`src/rtl/nn_pkg.sv`:
```
// Shared constants, FSM state encoding and score type for the
// output-layer argmax controller and its compare stage.
package nn_pkg;

  localparam int NUM_CLASSES = 10;
  localparam int DATA_W      = 16;
  localparam int IDX_W       = 4;

  typedef enum logic [1:0] {
    ST_IDLE   = 2'd0,
    ST_LOAD   = 2'd1,
    ST_RESULT = 2'd2
  } state_t;

  typedef logic signed [DATA_W-1:0] score_t;

endpackage

```
`src/rtl/argmax_cmp_stage.sv`:
```
// Registered running-maximum tracker: on each enabled beat compares the
// incoming signed score against the held maximum and keeps value/index.
// The first beat of a sequence loads unconditionally; ties keep the
// earlier (lower) index because only a strictly greater score updates.
module argmax_cmp_stage
  import nn_pkg::*;
#(
  parameter int DATA_W = nn_pkg::DATA_W,
  parameter int IDX_W  = nn_pkg::IDX_W
) (
  input  logic              clk,
  input  logic              rst,
  input  logic              en,
  input  logic              first,
  input  logic [IDX_W-1:0]  idx,
  input  logic [DATA_W-1:0] data,
  output logic [IDX_W-1:0]  max_index,
  output logic [DATA_W-1:0] max_value
);

  logic [IDX_W-1:0]  r_max_index;
  logic [DATA_W-1:0] r_max_value;
  logic              w_take;

  assign w_take = first || ($signed(data) > $signed(r_max_value));

  // Update the held maximum when a beat is accepted and wins the compare
  always_ff @(posedge clk) begin
    if (rst) begin
      r_max_index <= '0;
      r_max_value <= '0;
    end else if (en && w_take) begin
      r_max_index <= idx;
      r_max_value <= data;
    end
  end

  assign max_index = r_max_index;
  assign max_value = r_max_value;

endmodule

```
`src/rtl/argmax_seq_ctrl.sv`:
```
// Sequential argmax controller: collects NUM_CLASSES serial signed scores,
// tracks the winner one compare per cycle, then presents index, value and
// the captured score vector under a valid/ready result handshake.
module argmax_seq_ctrl
  import nn_pkg::*;
#(
  parameter int NUM_CLASSES = nn_pkg::NUM_CLASSES,
  parameter int DATA_W      = nn_pkg::DATA_W,
  parameter int IDX_W       = nn_pkg::IDX_W
) (
  input  logic                          clk,
  input  logic                          rst,
  input  logic                          start,
  input  logic                          in_valid,
  input  logic [DATA_W-1:0]             in_data,
  output logic                          in_ready,
  output logic                          busy,
  output logic                          result_valid,
  input  logic                          result_ready,
  output logic [IDX_W-1:0]              max_index,
  output logic [DATA_W-1:0]             max_value,
  output logic [NUM_CLASSES*DATA_W-1:0] scores_packed
);

  state_t           r_state;
  state_t           w_state_next;
  logic [IDX_W-1:0] r_cnt;
  logic             w_accept;
  logic             w_last;

  assign w_accept = in_valid && in_ready;
  assign w_last   = (r_cnt == IDX_W'(NUM_CLASSES - 1));

  // State register
  always_ff @(posedge clk) begin
    if (rst) r_state <= ST_IDLE;
    else     r_state <= w_state_next;
  end

  // Next-state logic; start is only honoured in IDLE
  always_comb begin
    w_state_next = r_state;
    case (r_state)
      ST_IDLE:   if (start)             w_state_next = ST_LOAD;
      ST_LOAD:   if (w_accept && w_last) w_state_next = ST_RESULT;
      ST_RESULT: if (result_ready)      w_state_next = ST_IDLE;
      default:                          w_state_next = ST_IDLE;
    endcase
  end

  // Handshake and status outputs decoded from the current state
  always_comb begin
    in_ready     = 1'b0;
    busy         = 1'b0;
    result_valid = 1'b0;
    case (r_state)
      ST_LOAD: begin
        in_ready = 1'b1;
        busy     = 1'b1;
      end
      ST_RESULT: begin
        busy         = 1'b1;
        result_valid = 1'b1;
      end
      default: ;
    endcase
  end

  // Beat counter: cleared on start, advanced per beat, held on the final
  // beat so it never wraps even when NUM_CLASSES == 2**IDX_W
  always_ff @(posedge clk) begin
    if (rst) begin
      r_cnt <= '0;
    end else if (r_state == ST_IDLE && start) begin
      r_cnt <= '0;
    end else if (w_accept && !w_last) begin
      r_cnt <= r_cnt + IDX_W'(1);
    end
  end

  // Score buffer: one register per class, class 0 in the top bits
  generate
    for (genvar gi = 0; gi < NUM_CLASSES; gi++) begin : g_slot
      logic [DATA_W-1:0] r_slot;

      // Capture the beat addressed to this slot
      always_ff @(posedge clk) begin
        if (rst)                                      r_slot <= '0;
        else if (w_accept && (r_cnt == IDX_W'(gi)))   r_slot <= in_data;
      end

      assign scores_packed[(NUM_CLASSES-gi)*DATA_W-1 -: DATA_W] = r_slot;
    end
  endgenerate

  argmax_cmp_stage #(
    .DATA_W (DATA_W),
    .IDX_W  (IDX_W)
  ) u_cmp (
    .clk       (clk),
    .rst       (rst),
    .en        (w_accept),
    .first     (r_cnt == '0),
    .idx       (r_cnt),
    .data      (in_data),
    .max_index (max_index),
    .max_value (max_value)
  );

endmodule

```
`config.mk`:
```
export PLATFORM = asap7
export DESIGN_NAME = argmax_seq_ctrl
export DESIGN_NICKNAME = d
export VERILOG_FILES = /design/src/rtl/nn_pkg.sv /design/src/rtl/argmax_cmp_stage.sv /design/src/rtl/argmax_seq_ctrl.sv
export SDC_FILE = /design/constraint.sdc
export NUM_CORES = 1
export LEC_CHECK = 0
export BUFFER_PORTS_ARGS = -buffer_cell BUFx2_ASAP7_75t_R
export CORE_MARGIN = 2
export CORE_UTILIZATION = 40
export CORNER = WC
export CTS_CLUSTER_DIAMETER = 20
export DETAILED_ROUTE_END_ITERATION = 16
export GPL_TIMING_DRIVEN = 0
export PLACE_DENSITY_LB_ADDON = 0.25
export SYNTH_ARGS = -nofsm -noshare
export SYNTH_HDL_FRONTEND = slang
export SYNTH_SLANG_ARGS = --single-unit
```
`constraint.sdc`:
```
# times in ps, capacitances in fF
create_clock -name clk -period 1070 [get_ports clk]
set_input_delay 214 -clock clk [delete_from_list [all_inputs] [get_ports clk]]
set_output_delay 214 -clock clk [all_outputs]
set_load 2 [all_outputs]
```
==> qor.yml, run 1 <==
overflow: 0
path_clk_slew_ps: 27
synthTopCellsByArea: "DFFHQNx1 (41%), OA211x2 (15%), BUFx2 (12%), NAND2x1 (9.1%), INVx1 (6.8%)"
r2r_cells: 7
max_freq_mhz: 1700
maxSlewHeadroom_pct: 55.84
die_y_um: 22.08
synth_compound_area_share_pct: 21.26
core_um2: 320.4
antenna_cells: 0
place_congestion: 0.5533
ios: 204
synthAdderAreaFrac_pct: 0.3010
rrSetupSlack_ps: 542
crit_path_start_kind: "flip-flop"
cp_num_buf_inv: 2
cp_data_arrival_time_ps: 374
htree_levels: 4
numClockSinks: 186
path_delay_family: "flip-flops"
ys_warn_count: 1
worstPathRequired_ps: 856
first_iter_violations: 192
grt_setup_unrepaired: "no"
synthTopCellsByCount: "BUFx2 (211), INVx1 (204), DFFHQNx1 (186), OA211x2 (164), NAND2x1 (136)"
setup_viol: 0
dp_cells: 1425
async_flop_share_pct: 0
grt.m3_usage_pct: 17.03
io_buffers: 202
max_stage_delay_ps: 93
slew_viol_final: 0
leakagePower_nw: 2518
setup.worst_path.start: "r_state[0]"
worstHoldStart: "u_cmp.max_index[3]"
final_layout_size_suffix_gt1_share_pct: 51.77
ys_seq_area_share_pct: 41.48
cts_tree: "done"
ys_types: 32
first_pass_iters: 3
status: "finished, final reports clean"
powerDensity_nw_per_um2: 2331
drt-wirelength-per-cell_um: 2.456
slowest_stage: "DFFHQNx1"
reg2reg_from: "u_cmp.max_value[10]"
path_cells: "INVx1 -> AND2x2 -> OR2x2 -> BUFx2"
grt_max_degree: 17
dr_total_vias: 9605
drv_cap: 0
grt_use_m2_pct: 19.52
ir_drop_mv: 0.9944
synth_area_um2: 130.8
ant_nets: 0
ys.flop_type: "DFFHQNx1"
min_period_ps: 588.1
grt_pass1_wl_um: 5188
fin_nets: 1333
root_buffer: "BUFx4"
synth_comb_area_leader: "compound AO/OA/AOI/OAI gates"
n_fill_cell: 1777
drt_wl_total_um: 3579
ys_ff_latch: 186
finalCritPeriodShare_pct: 54.96
synthesis.nets: 1112
hold_end: "u_cmp.max_index[3]"
die_w_um: 22.08
cts_hold_buf: 0
path_max_fanout: 5
grt.busiest_layer: "M2"
clock_latency_ps: 128
grt_pass1_vias: 8643
synth-xor-area-share_pct: 1.717
worstSetupPathType: "flip-flop to output port"
synthCells: 1091
r2r-end: "u_cmp.max_value[15]"
synth_top_cell_by_area: "DFFHQNx1"
grtUsagem4_pct: 4.407
cp-end-kind: "output port"
cts_setup_buffers: 0
hold_viol: 0
numCtsBuffers: 17
route.detailed.drc: 0
synth-simple-area-share_pct: 14.34
die_area_um2: 487.5
hold_class: "flip-flop to flip-flop"
yosys.area.top_type_share_pct: 41.48
viasPerCell: 6.592
hold_path_depth: 1
dpl.hpwl_um: 2570
worst_slew_pin_slew_ps: 141.3
syn_area_per_cell_um2: 0.1199
clockBufferDepth: 2
finClkSkew_ps: 8.429
rows: 66
final_cells: 1457
syn2layout_area_growth_pct: 19.39
cts_resized: 0
synth.most_common_cell: "BUFx2"
grt_util_all_layers_pct: 8.799
fin_tns_setup_ps: 0
initial_utilization_pct: 40.81
cells by family (layout without fill, tap and decap cells):
| family | count (synthesis) | in the layout |
|---|---|---|
| xor gates and xnor gates | 14 | 14 |
| adders and majority gates | 3 | 3 |
| AOI/OAI and AO/OA | 237 | 237 |
| and+or+nand+nor | 206 | 206 |
| buffers and inverters | 445 | 679 |
| DFF | 186 | 186 |
metrics by stage:
step	cell area [um2]	setup WS (ps)	hold slack (ps)	total power [mW]	util, %
finish	156.1	481.9	85.28	0.3639	48.72
CTS	156.1	476.7	86.67	0.3661	48.72
global route	156.1	463.0	92.87	0.3733	48.72
global placement	149.3	412.0	86.31	0.2107	46.61
detailed placement	149.3	411.6	86.51	0.2108	46.61
floorplan	130.8	491.5	82.63	0.2001	-
worst register-to-register path, stage delays in order, from the launching register on:
cell and delay, ps:
DFFHQNx1 106, XOR2x2 67, AND5x1 59, AND4x1 62, OAI22x1 58, NAND2x2 71
OA211x2 57, BUFx2 26
state kept, by name, indices dropped and copies added (netlist names):
register and count:
g_slot.r_slot 160, u_cmp.max_index 4, r_state 2, r_cnt 4, u_cmp.max_value 16
how the worst max path moves through the flow:
stage | to | depth (start not counted)
floorplan | u_cmp.max_value[15] | 7
global placement | u_cmp.max_value[15] | 8
detailed placement | u_cmp.max_value[15] | 8
CTS | busy | 4
global route | busy | 4
finish | busy | 4
power by group:
group | internal, mW | switching, mW | leakage (nW)
registers | 0.166 | 0.00258 | 472
logic | 0.0148 | 0.0188 | 1910
clock network | 0.0958 | 0.0632 | 136
total | 0.277 | 0.0845 | 2520
metal layers:
layer | part of all wire, % | wire [um]
M7 | 0 | 0
M6 | 0 | 0
M5 | 2.9 | 103
M4 | 11 | 402
M3 | 46 | 1645
M2 | 40 | 1428
cells in the final DEF, fill, tap and decap left out, types with 2 or more instances in the layout:
| cell type | instances |
|---|---|
| INVx3 | 4 |
| NOR2x1 | 5 |
| OAI21x1 | 3 |
| AO21x1 | 37 |
| AND4x1 | 6 |
| BUFx2 | 413 |
| BUFx3 | 23 |
| XOR2x2 | 14 |
| BUFx6f | 2 |
| AO221x1 | 2 |
| BUFx4f | 4 |
| NAND2x1 | 136 |
| INVx1 | 204 |
| OR2x2 | 9 |
| AOI211x1 | 16 |
| OA211x2 | 164 |
| MAJx2 | 3 |
| OR3x1 | 13 |
| AND2x4 | 2 |
| DFFHQNx1 | 186 |
| AO211x2 | 2 |
| BUFx24 | 4 |
| AO22x1 | 3 |
| INVx6 | 2 |
| AND2x2 | 7 |
| AND5x2 | 2 |
| AND3x1 | 22 |
| BUFx10 | 20 |
| OA21x2 | 6 |
| OR4x1 | 2 |
| AOI21x1 | 2 |
final cells by class:
| cell class | count | area, um2 | area share, % |
|---|---|---|---|
| Buffer | 241 | 18.41 | 11.79 |
| Sequential cell | 186 | 54.24 | 34.74 |
| Inverter | 204 | 8.923 | 5.715 |
| Timing Repair Buffer | 202 | 14.73 | 9.432 |
| Multi-Input combinational cell | 460 | 49.19 | 31.51 |
| Tap cell | 132 | 3.849 | 2.465 |
| Clock buffer | 25 | 5.934 | 3.801 |
| Clock inverter | 7 | 0.8456 | 0.5416 |
(Power assumes the default switching activity.)
==> run 2: changes to the inputs <==
- ABC_AREA: default -> 1
- clock period: 1070 -> 577 ps (I/O delays scaled with it)
==> run 2 against run 1 <==
Cell count shrank 1.6%. Wire length fell by 8.7%. Total power is 75% higher. Flip-flop and latch count is the same. Via count is 5.2% lower. Synthesized area increased by 0.37%. Final area shrank 0.88%.
==> qor.yml, run 2 <==
status: "finished, final reports clean"
overflow: 0  # unchanged
cp_data_arrival_time_ps: 591  # +217 ps
grt_pass1_wl_um: 4801  # -7.5%
final_common_cell: "BUFx2"
ys_types: 29  # -9.4%
cts_setup_buffers: 0  # unchanged
cp-endpoint: "u_cmp.max_value[11]"
ant_nets: 0  # unchanged
synth_top_cell_by_area: "DFFHQNx1"
rows: 66  # unchanged
first_pass_iters: 4  # +1
async_flop_share_pct: 0  # unchanged
syn_area_per_cell_um2: 0.1218  # +1.6%
cts_hold_buf: 0  # unchanged
hold_class: "input port to flip-flop"
die_area_um2: 489.0  # +0.31%
path_cells: "INVx2 -> AND3x1 -> BUFx3 -> AND3x4 -> AND2x4 -> AOI21x1 -> BUFx6f -> OAI21x1 -> NOR2x2"
htree_levels: 4  # unchanged
path_depth: 9  # +5
ys_ff_latch: 186  # unchanged
worstSetupPathType: "flip-flop to flip-flop"
fin_tns_setup_ps: 0  # unchanged
ys_warn_count: 1  # unchanged
first_iter_violations: 140  # -27%
ys_seq_area_share_pct: 41.32  # -0.15 points
path_delay_family: "simple AND/OR/NAND/NOR gates"
drv_cap: 0  # unchanged
finClkSkew_ps: 7.901  # -0.5280 ps
worst_slew_pin_slew_ps: 184.3  # +43.03 ps
leakagePower_nw: 2410  # -4.3%
cp_num_buf_inv: 3  # +1
fin_nets: 1310  # -1.7%
io_buffers: 192  # -5.0%
hold_viol: 0  # unchanged
grt_util_all_layers_pct: 8.052  # -0.75 points
cts_tree: "done"
crit_path_start_kind: "flip-flop"
synth.most_common_cell: "INVx1"
pre_cts_ws_ps: 26.81  # -384.8 ps
final_cell_mix: "BUFx2 (341), INVx1 (207), DFFHQNx1 (186)"
place_congestion: 0.5614  # +1.5%
reg2reg_from: "r_state[0]"
largest-register: "g_slot.r_slot"
synthTopCellsByCount: "INVx1 (207), DFFHQNx1 (186), BUFx2 (149), NAND2x1 (147), OA211x2 (128)"
viasPerCell: 6.350  # -3.7%
finalCritPeriodShare_pct: 84.16
clock_latency_ps: 129  # about the same
path_clk_slew_ps: 26  # about the same
route.detailed.drc: 0  # unchanged
worstPathRequired_ps: 682  # -174 ps
powerDensity_nw_per_um2: 4126  # +77%
die_y_um: 22.11  # +0.15%
min_period_ps: 485.6
numCtsBuffers: 17  # unchanged
root_buffer: "BUFx4"
cp-end-kind: "flip-flop"
wl_m2_um: 1270  # -11%
grt_setup_unrepaired: "no"
finalWorstSetupSlack_ps: 91.39  # -390.5 ps
syn2layout_area_growth_pct: 17.91
drt-wirelength-per-cell_um: 2.278  # -7.3%
final_layout_size_suffix_gt1_share_pct: 52.92  # +1.1 points
r2r_cells: 9  # +2
synthesis.nets: 1099  # -1.2%
slew_viol_final: 0  # unchanged
r2r-end: "u_cmp.max_value[11]"
ios: 204  # unchanged
clockBufferDepth: 2  # unchanged
ir_drop_mv: 1.833  # +84%
synthCells: 1078  # -1.2%
wl_m4_um: 355  # -12%
numClockSinks: 186  # unchanged
fin_hold_ws_ps: 15.22  # -70.06 ps
dr_total_vias: 9106  # -5.2%
path_max_fanout: 10  # +5
slowest_stage: "DFFHQNx1"
yosys.area.top_type_share_pct: 41.32  # -0.15 points
synthTopCellsByArea: "DFFHQNx1 (41%), OA211x2 (11%), NAND2x1 (9.8%), BUFx2 (8.3%), INVx1 (6.9%)"
grt_pass1_vias: 8285  # -4.1%
dpl.hpwl_um: 2539  # -1.2%
m3RoutedLength_um: 1528  # -7.1%
setup.worst_path.start: "r_state[0]"
drt_wl_total_um: 3267  # -8.7%
largest_reg_flops: 160  # unchanged
die_w_um: 22.11  # +0.15%
setup_viol: 0  # unchanged
grt_max_degree: 17  # unchanged
max_freq_mhz: 2059
cts_resized: 0  # unchanged
core_um2: 321.4  # +0.30%
ys.flop_type: "DFFHQNx1"
synth_area_um2: 131.2  # +0.37%
initial_utilization_pct: 40.84  # about the same
maxSlewHeadroom_pct: 42.40  # -13 points
max_stage_delay_ps: 100  # +8 ps
rrSetupSlack_ps: 91  # -451 ps
antenna_cells: 0  # unchanged
==> run 2: cell count changes in the layout (fill, tap and decap cells not counted), moves of 14 or more <==
cell and delta:
AND3x1 -16, AOI211x1 -16, XOR2x2 -14, AO21x1 -34, NOR2x2 +20, BUFx2 -72
OA21x2 +62, NOR2x1 +17, OA211x2 -36, OAI21x1 +20
==> run 2: where the power goes <==
group	internal (mW)	leakage, nW	total [mW]	switching (mW)
sequential	0.308	472	0.313	0.00438
clock	0.135	109	0.253	0.117
combinational	0.0305	1830	0.0735	0.0412
==> run 2: per-stage QoR <==
step | instance area [um2] | utilization, % | power (mW) | cells
after floorplan | 131.2 | - | 0.3811 | 1078
after global placement | 149.1 | 46.39 | 0.3975 | 1402
after global routing | 154.8 | 48.15 | 0.6544 | 1434
after CTS | 154.8 | 48.15 | 0.6424 | 1434
final | 154.8 | 48.15 | 0.6386 | 1434
after detailed placement | 149.1 | 46.39 | 0.3978 | 1402
==> run 2: final cells by class <==
cell class              instances  area [um2]
plain buffers                 191       15.27
clock buffers                  23       4.564
clock inverters                 9       1.094
fillers                      1701       166.6
inverters                     216       9.594
multi-input cells             485       52.15
flip-flops and latches        186       54.24
well taps                     132       3.849
repair buffers                192       14.00
==> run 2: metal layers <==
layer / global-route usage, % / part of all wire, %
M7: 0 / 0
M6: 0 / 0
M5: 1.918 / 3.5
M4: 4.001 / 11
M3: 16.09 / 47
M2: 17.26 / 39
==> run 2: logic make-up (layout without fill, tap and decap cells) <==
| kind of cell | after synthesis | after routing | synth area share, % |
|---|---|---|---|
| buffers and inverters | 407 | 631 | 18.94 |
| adder cells (fa/ha/maj) | 5 | 5 | 0.4999 |
| AO/OA/AOI/OAI | 232 | 232 | 19.82 |
| XOR/XNOR | 13 | 13 | 1.655 |
| flip-flops | 186 | 186 | 41.32 |
| AND/OR/NAND/NOR | 235 | 235 | 17.76 |
==> run 2: worst min path at each step <==
stage / startpoint / endpoint / slack [ps] / cells after the start
after floorplan: u_cmp.max_index[3] / u_cmp.max_index[3] / 101 / 2
after global placement: u_cmp.max_index[3] / u_cmp.max_index[3] / 103 / 2
after detailed placement: u_cmp.max_index[2] / u_cmp.max_index[2] / 104 / 3
after CTS: rst / u_cmp.max_index[0] / 11 / 2
after global routing: rst / u_cmp.max_index[1] / 7 / 2
final: rst / u_cmp.max_index[0] / 15 / 2
==> run 2: worst reg2reg max path, stage by stage, from the launching register on <==
cell and delay [ps]:
DFFHQNx1 100, INVx2 22, AND3x1 27, BUFx3 40, AND3x4 52, AND2x4 39
AOI21x1 71, BUFx6f 66, OAI21x1 29, NOR2x2 17
==> run 3: changes to the inputs <==
- ABC_AREA: 1 -> 0
- clock period: 577 -> 504 ps (I/O delays scaled with it)
==> run 3 against run 2 <==
Total power up 21%. Fmax shrank 1.1%. Critical path depth decreased by 1. Via count up 5.6%. First-iteration DRC count grew 7.1%. Flip-flop and latch count is the same. Global-route usage up 0.76 points. Final area grew 1.4%. Clock-buffer cell count is 2 higher. Clock skew grew 0.57 ps. Largest power group unchanged.
==> qor.yml, run 3 (synthesis gave the netlist of run 1 again) <==
status: "finished, final reports clean"
rows: 66  # unchanged
ant_nets: 0  # unchanged
hold_viol: 0  # unchanged
rrSetupSlack_ps: 13  # -79 ps
final_common_cell: "BUFx2"
hold_class: "input port to flip-flop"
grt_setup_unrepaired: "no"
hold_path_depth: 3  # +1
finalCritPeriodShare_pct: 97.45  # +13 points
numClockSinks: 186  # unchanged
drt-wirelength-per-cell_um: 2.450  # +7.5%
cp-end-kind: "flip-flop"
pre_cts_ws_ps: -41.22  # -68.03 ps
largest-register: "g_slot.r_slot"
finalWorstSetupSlack_ps: 12.85  # -78.54 ps
path_delay_family: "compound AO/OA/AOI/OAI gates"
cp-endpoint: "u_cmp.max_value[10]"
ios: 204  # unchanged
path_cells: "XOR2x2 -> AND5x1 -> OA211x2 -> AO211x2 -> NAND2x2 -> BUFx6f -> BUFx12f -> AOI211x1"
numCtsBuffers: 17  # unchanged
ir_drop_mv: 2.112  # +15%
wl_m4_um: 406  # +14%
first_iter_violations: 150  # +7.1%
final_cell_mix: "BUFx2 (411), INVx1 (203), DFFHQNx1 (186)"
worstPathRequired_ps: 604  # -78 ps
grt_pass1_vias: 8662  # +4.6%
worst_slew_pin_slew_ps: 115.2  # -69.17 ps
clockBufferDepth: 2  # unchanged
cp_num_buf_inv: 2  # -1
setup_viol: 0  # unchanged
max_stage_delay_ps: 101  # about the same
cp_data_arrival_time_ps: 591  # about the same
n_fill_cell: 1778  # +4.5%
core_um2: 320.4  # -0.30%
m3RoutedLength_um: 1649  # +7.9%
place_congestion: 0.5533  # -1.4%
finClkSkew_ps: 8.468  # +0.5668 ps
slew_viol_final: 0  # unchanged
path_clk_slew_ps: 28  # about the same
cts_tree: "done"
die_y_um: 22.08  # -0.15%
r2r-end: "u_cmp.max_value[10]"
clock_latency_ps: 129  # about the same
reg2reg_from: "u_cmp.max_value[7]"
grt_max_degree: 17  # unchanged
power.total_mw: 0.7707  # +21%
dpl.hpwl_um: 2570  # +1.2%
worstSetupPathType: "flip-flop to flip-flop"
min_period_ps: 491.2  # +5.536 ps
route.detailed.drc: 0  # unchanged
path_depth: 8  # -1
die_area_um2: 487.5  # -0.31%
drt_wl_total_um: 3579  # +9.6%
final_layout_size_suffix_gt1_share_pct: 52.37  # -0.55 points
leakagePower_nw: 2540  # +5.4%
crit_path_start_kind: "flip-flop"
wl_m2_um: 1422  # +12%
path_max_fanout: 10  # unchanged
largest_reg_flops: 160  # unchanged
root_buffer: "BUFx4"
fin_hold_ws_ps: 13.53  # -1.686 ps
drv_cap: 0  # unchanged
slowest_stage: "DFFHQNx1"
antenna_cells: 0  # unchanged
max_freq_mhz: 2036  # -1.1%
io_buffers: 202  # +5.2%
grt_util_all_layers_pct: 8.807  # +0.76 points
overflow: 0  # unchanged
setup.worst_path.start: "u_cmp.max_value[7]"
syn2layout_area_growth_pct: 19.98
fin_nets: 1337  # +2.1%
maxSlewHeadroom_pct: 64.01  # +22 points
initial_utilization_pct: 40.81  # about the same
grt_pass1_wl_um: 5194  # +8.2%
r2r_cells: 8  # -1
powerDensity_nw_per_um2: 4912  # +19%
first_pass_iters: 4  # unchanged
viasPerCell: 6.582  # +3.6%
dr_total_vias: 9616  # +5.6%
die_w_um: 22.08  # -0.15%
htree_levels: 4  # unchanged
cts_hold_buf: 0  # unchanged
## run 3: changes by cell type in the layout (fill, tap and decap cells not counted), sizes merged, moves of 14 or more
cell    before  now
NOR2        42    5
OA21        68    6
AND2        28    9
INV        224  210
NAND2      152  137
BUF        406  472
XOR2         0   14
OA211      128  164
AO21         3   37
AOI211       0   16
OAI21       23    3
## run 3: area by class of cell
cell class	count	area (um2)	share of cell area [%]
Buffer	241	18.69	11.91
Clock inverter	7	0.8456	0.5390
Tap cell	132	3.849	2.453
Timing Repair Buffer	206	15.09	9.618
Clock buffer	25	5.934	3.782
Multi-Input combinational cell	460	49.31	31.43
Inverter	204	8.938	5.697
Sequential cell	186	54.24	34.57
## run 3: stage by stage
stage	util, %	std cells	setup TNS (ps)	area [um2]
global route	48.96	1461	0	156.9
detailed placement	46.61	1425	-672.7	149.3
CTS	48.86	1460	0	156.6
global placement	46.61	1425	-534.3	149.3
finish	48.96	1461	0	156.9
floorplan	-	1091	0	130.8
## run 3: what timing repair did
| action | in CTS | in global routing |
|---|---|---|
| setup buffers | 3 | 1 |
| endpoints found under the hold margin | 0 | 0 |
| setup endpoints to repair | 46 | 80 |
| resized for setup | 6 | 12 |
| gates cloned | 0 | 0 |
| pin swaps | 2 | 1 |
## run 3: worst min-delay path by stage
stage                         endpoint               start  slack (ps)
floorplan           u_cmp.max_index[3]  u_cmp.max_index[3]          83
global placement    u_cmp.max_index[3]  u_cmp.max_index[3]          86
detailed placement  u_cmp.max_index[3]  u_cmp.max_index[3]          87
CTS                         r_state[1]        result_ready           7
global route                r_state[1]        result_ready           3
finish                      r_state[1]        result_ready          14
## run 3: metal layers
| metal | part of all wire, % | global-route usage, % | vias up |
|---|---|---|---|
| M1 | - | - | 3780 |
| M2 | 40 | 19.56 | 5177 |
| M3 | 46 | 17.06 | 542 |
| M4 | 11 | 4.399 | 117 |
| M5 | 2.8 | 2.025 | 0 |
| M6 | 0 | 0 | 0 |
| M7 | 0 | 0 | - |
## run 3: where the power goes
part	leakage [nW]	switching [mW]	total [mW]	internal (mW)
logic	1930	0.0402	0.0745	0.0324
clock network	136	0.134	0.337	0.203
registers	472	0.00544	0.359	0.353
## run 3: worst reg2reg max path: cells and delay by family (launching register included)
family / cells / stage delay (ps)
XOR/XNOR: 1 / 62
buffers and inverters: 2 / 69
flip-flops: 1 / 101
AND/OR/NAND/NOR: 2 / 91
AO/OA/AOI/OAI: 3 / 140
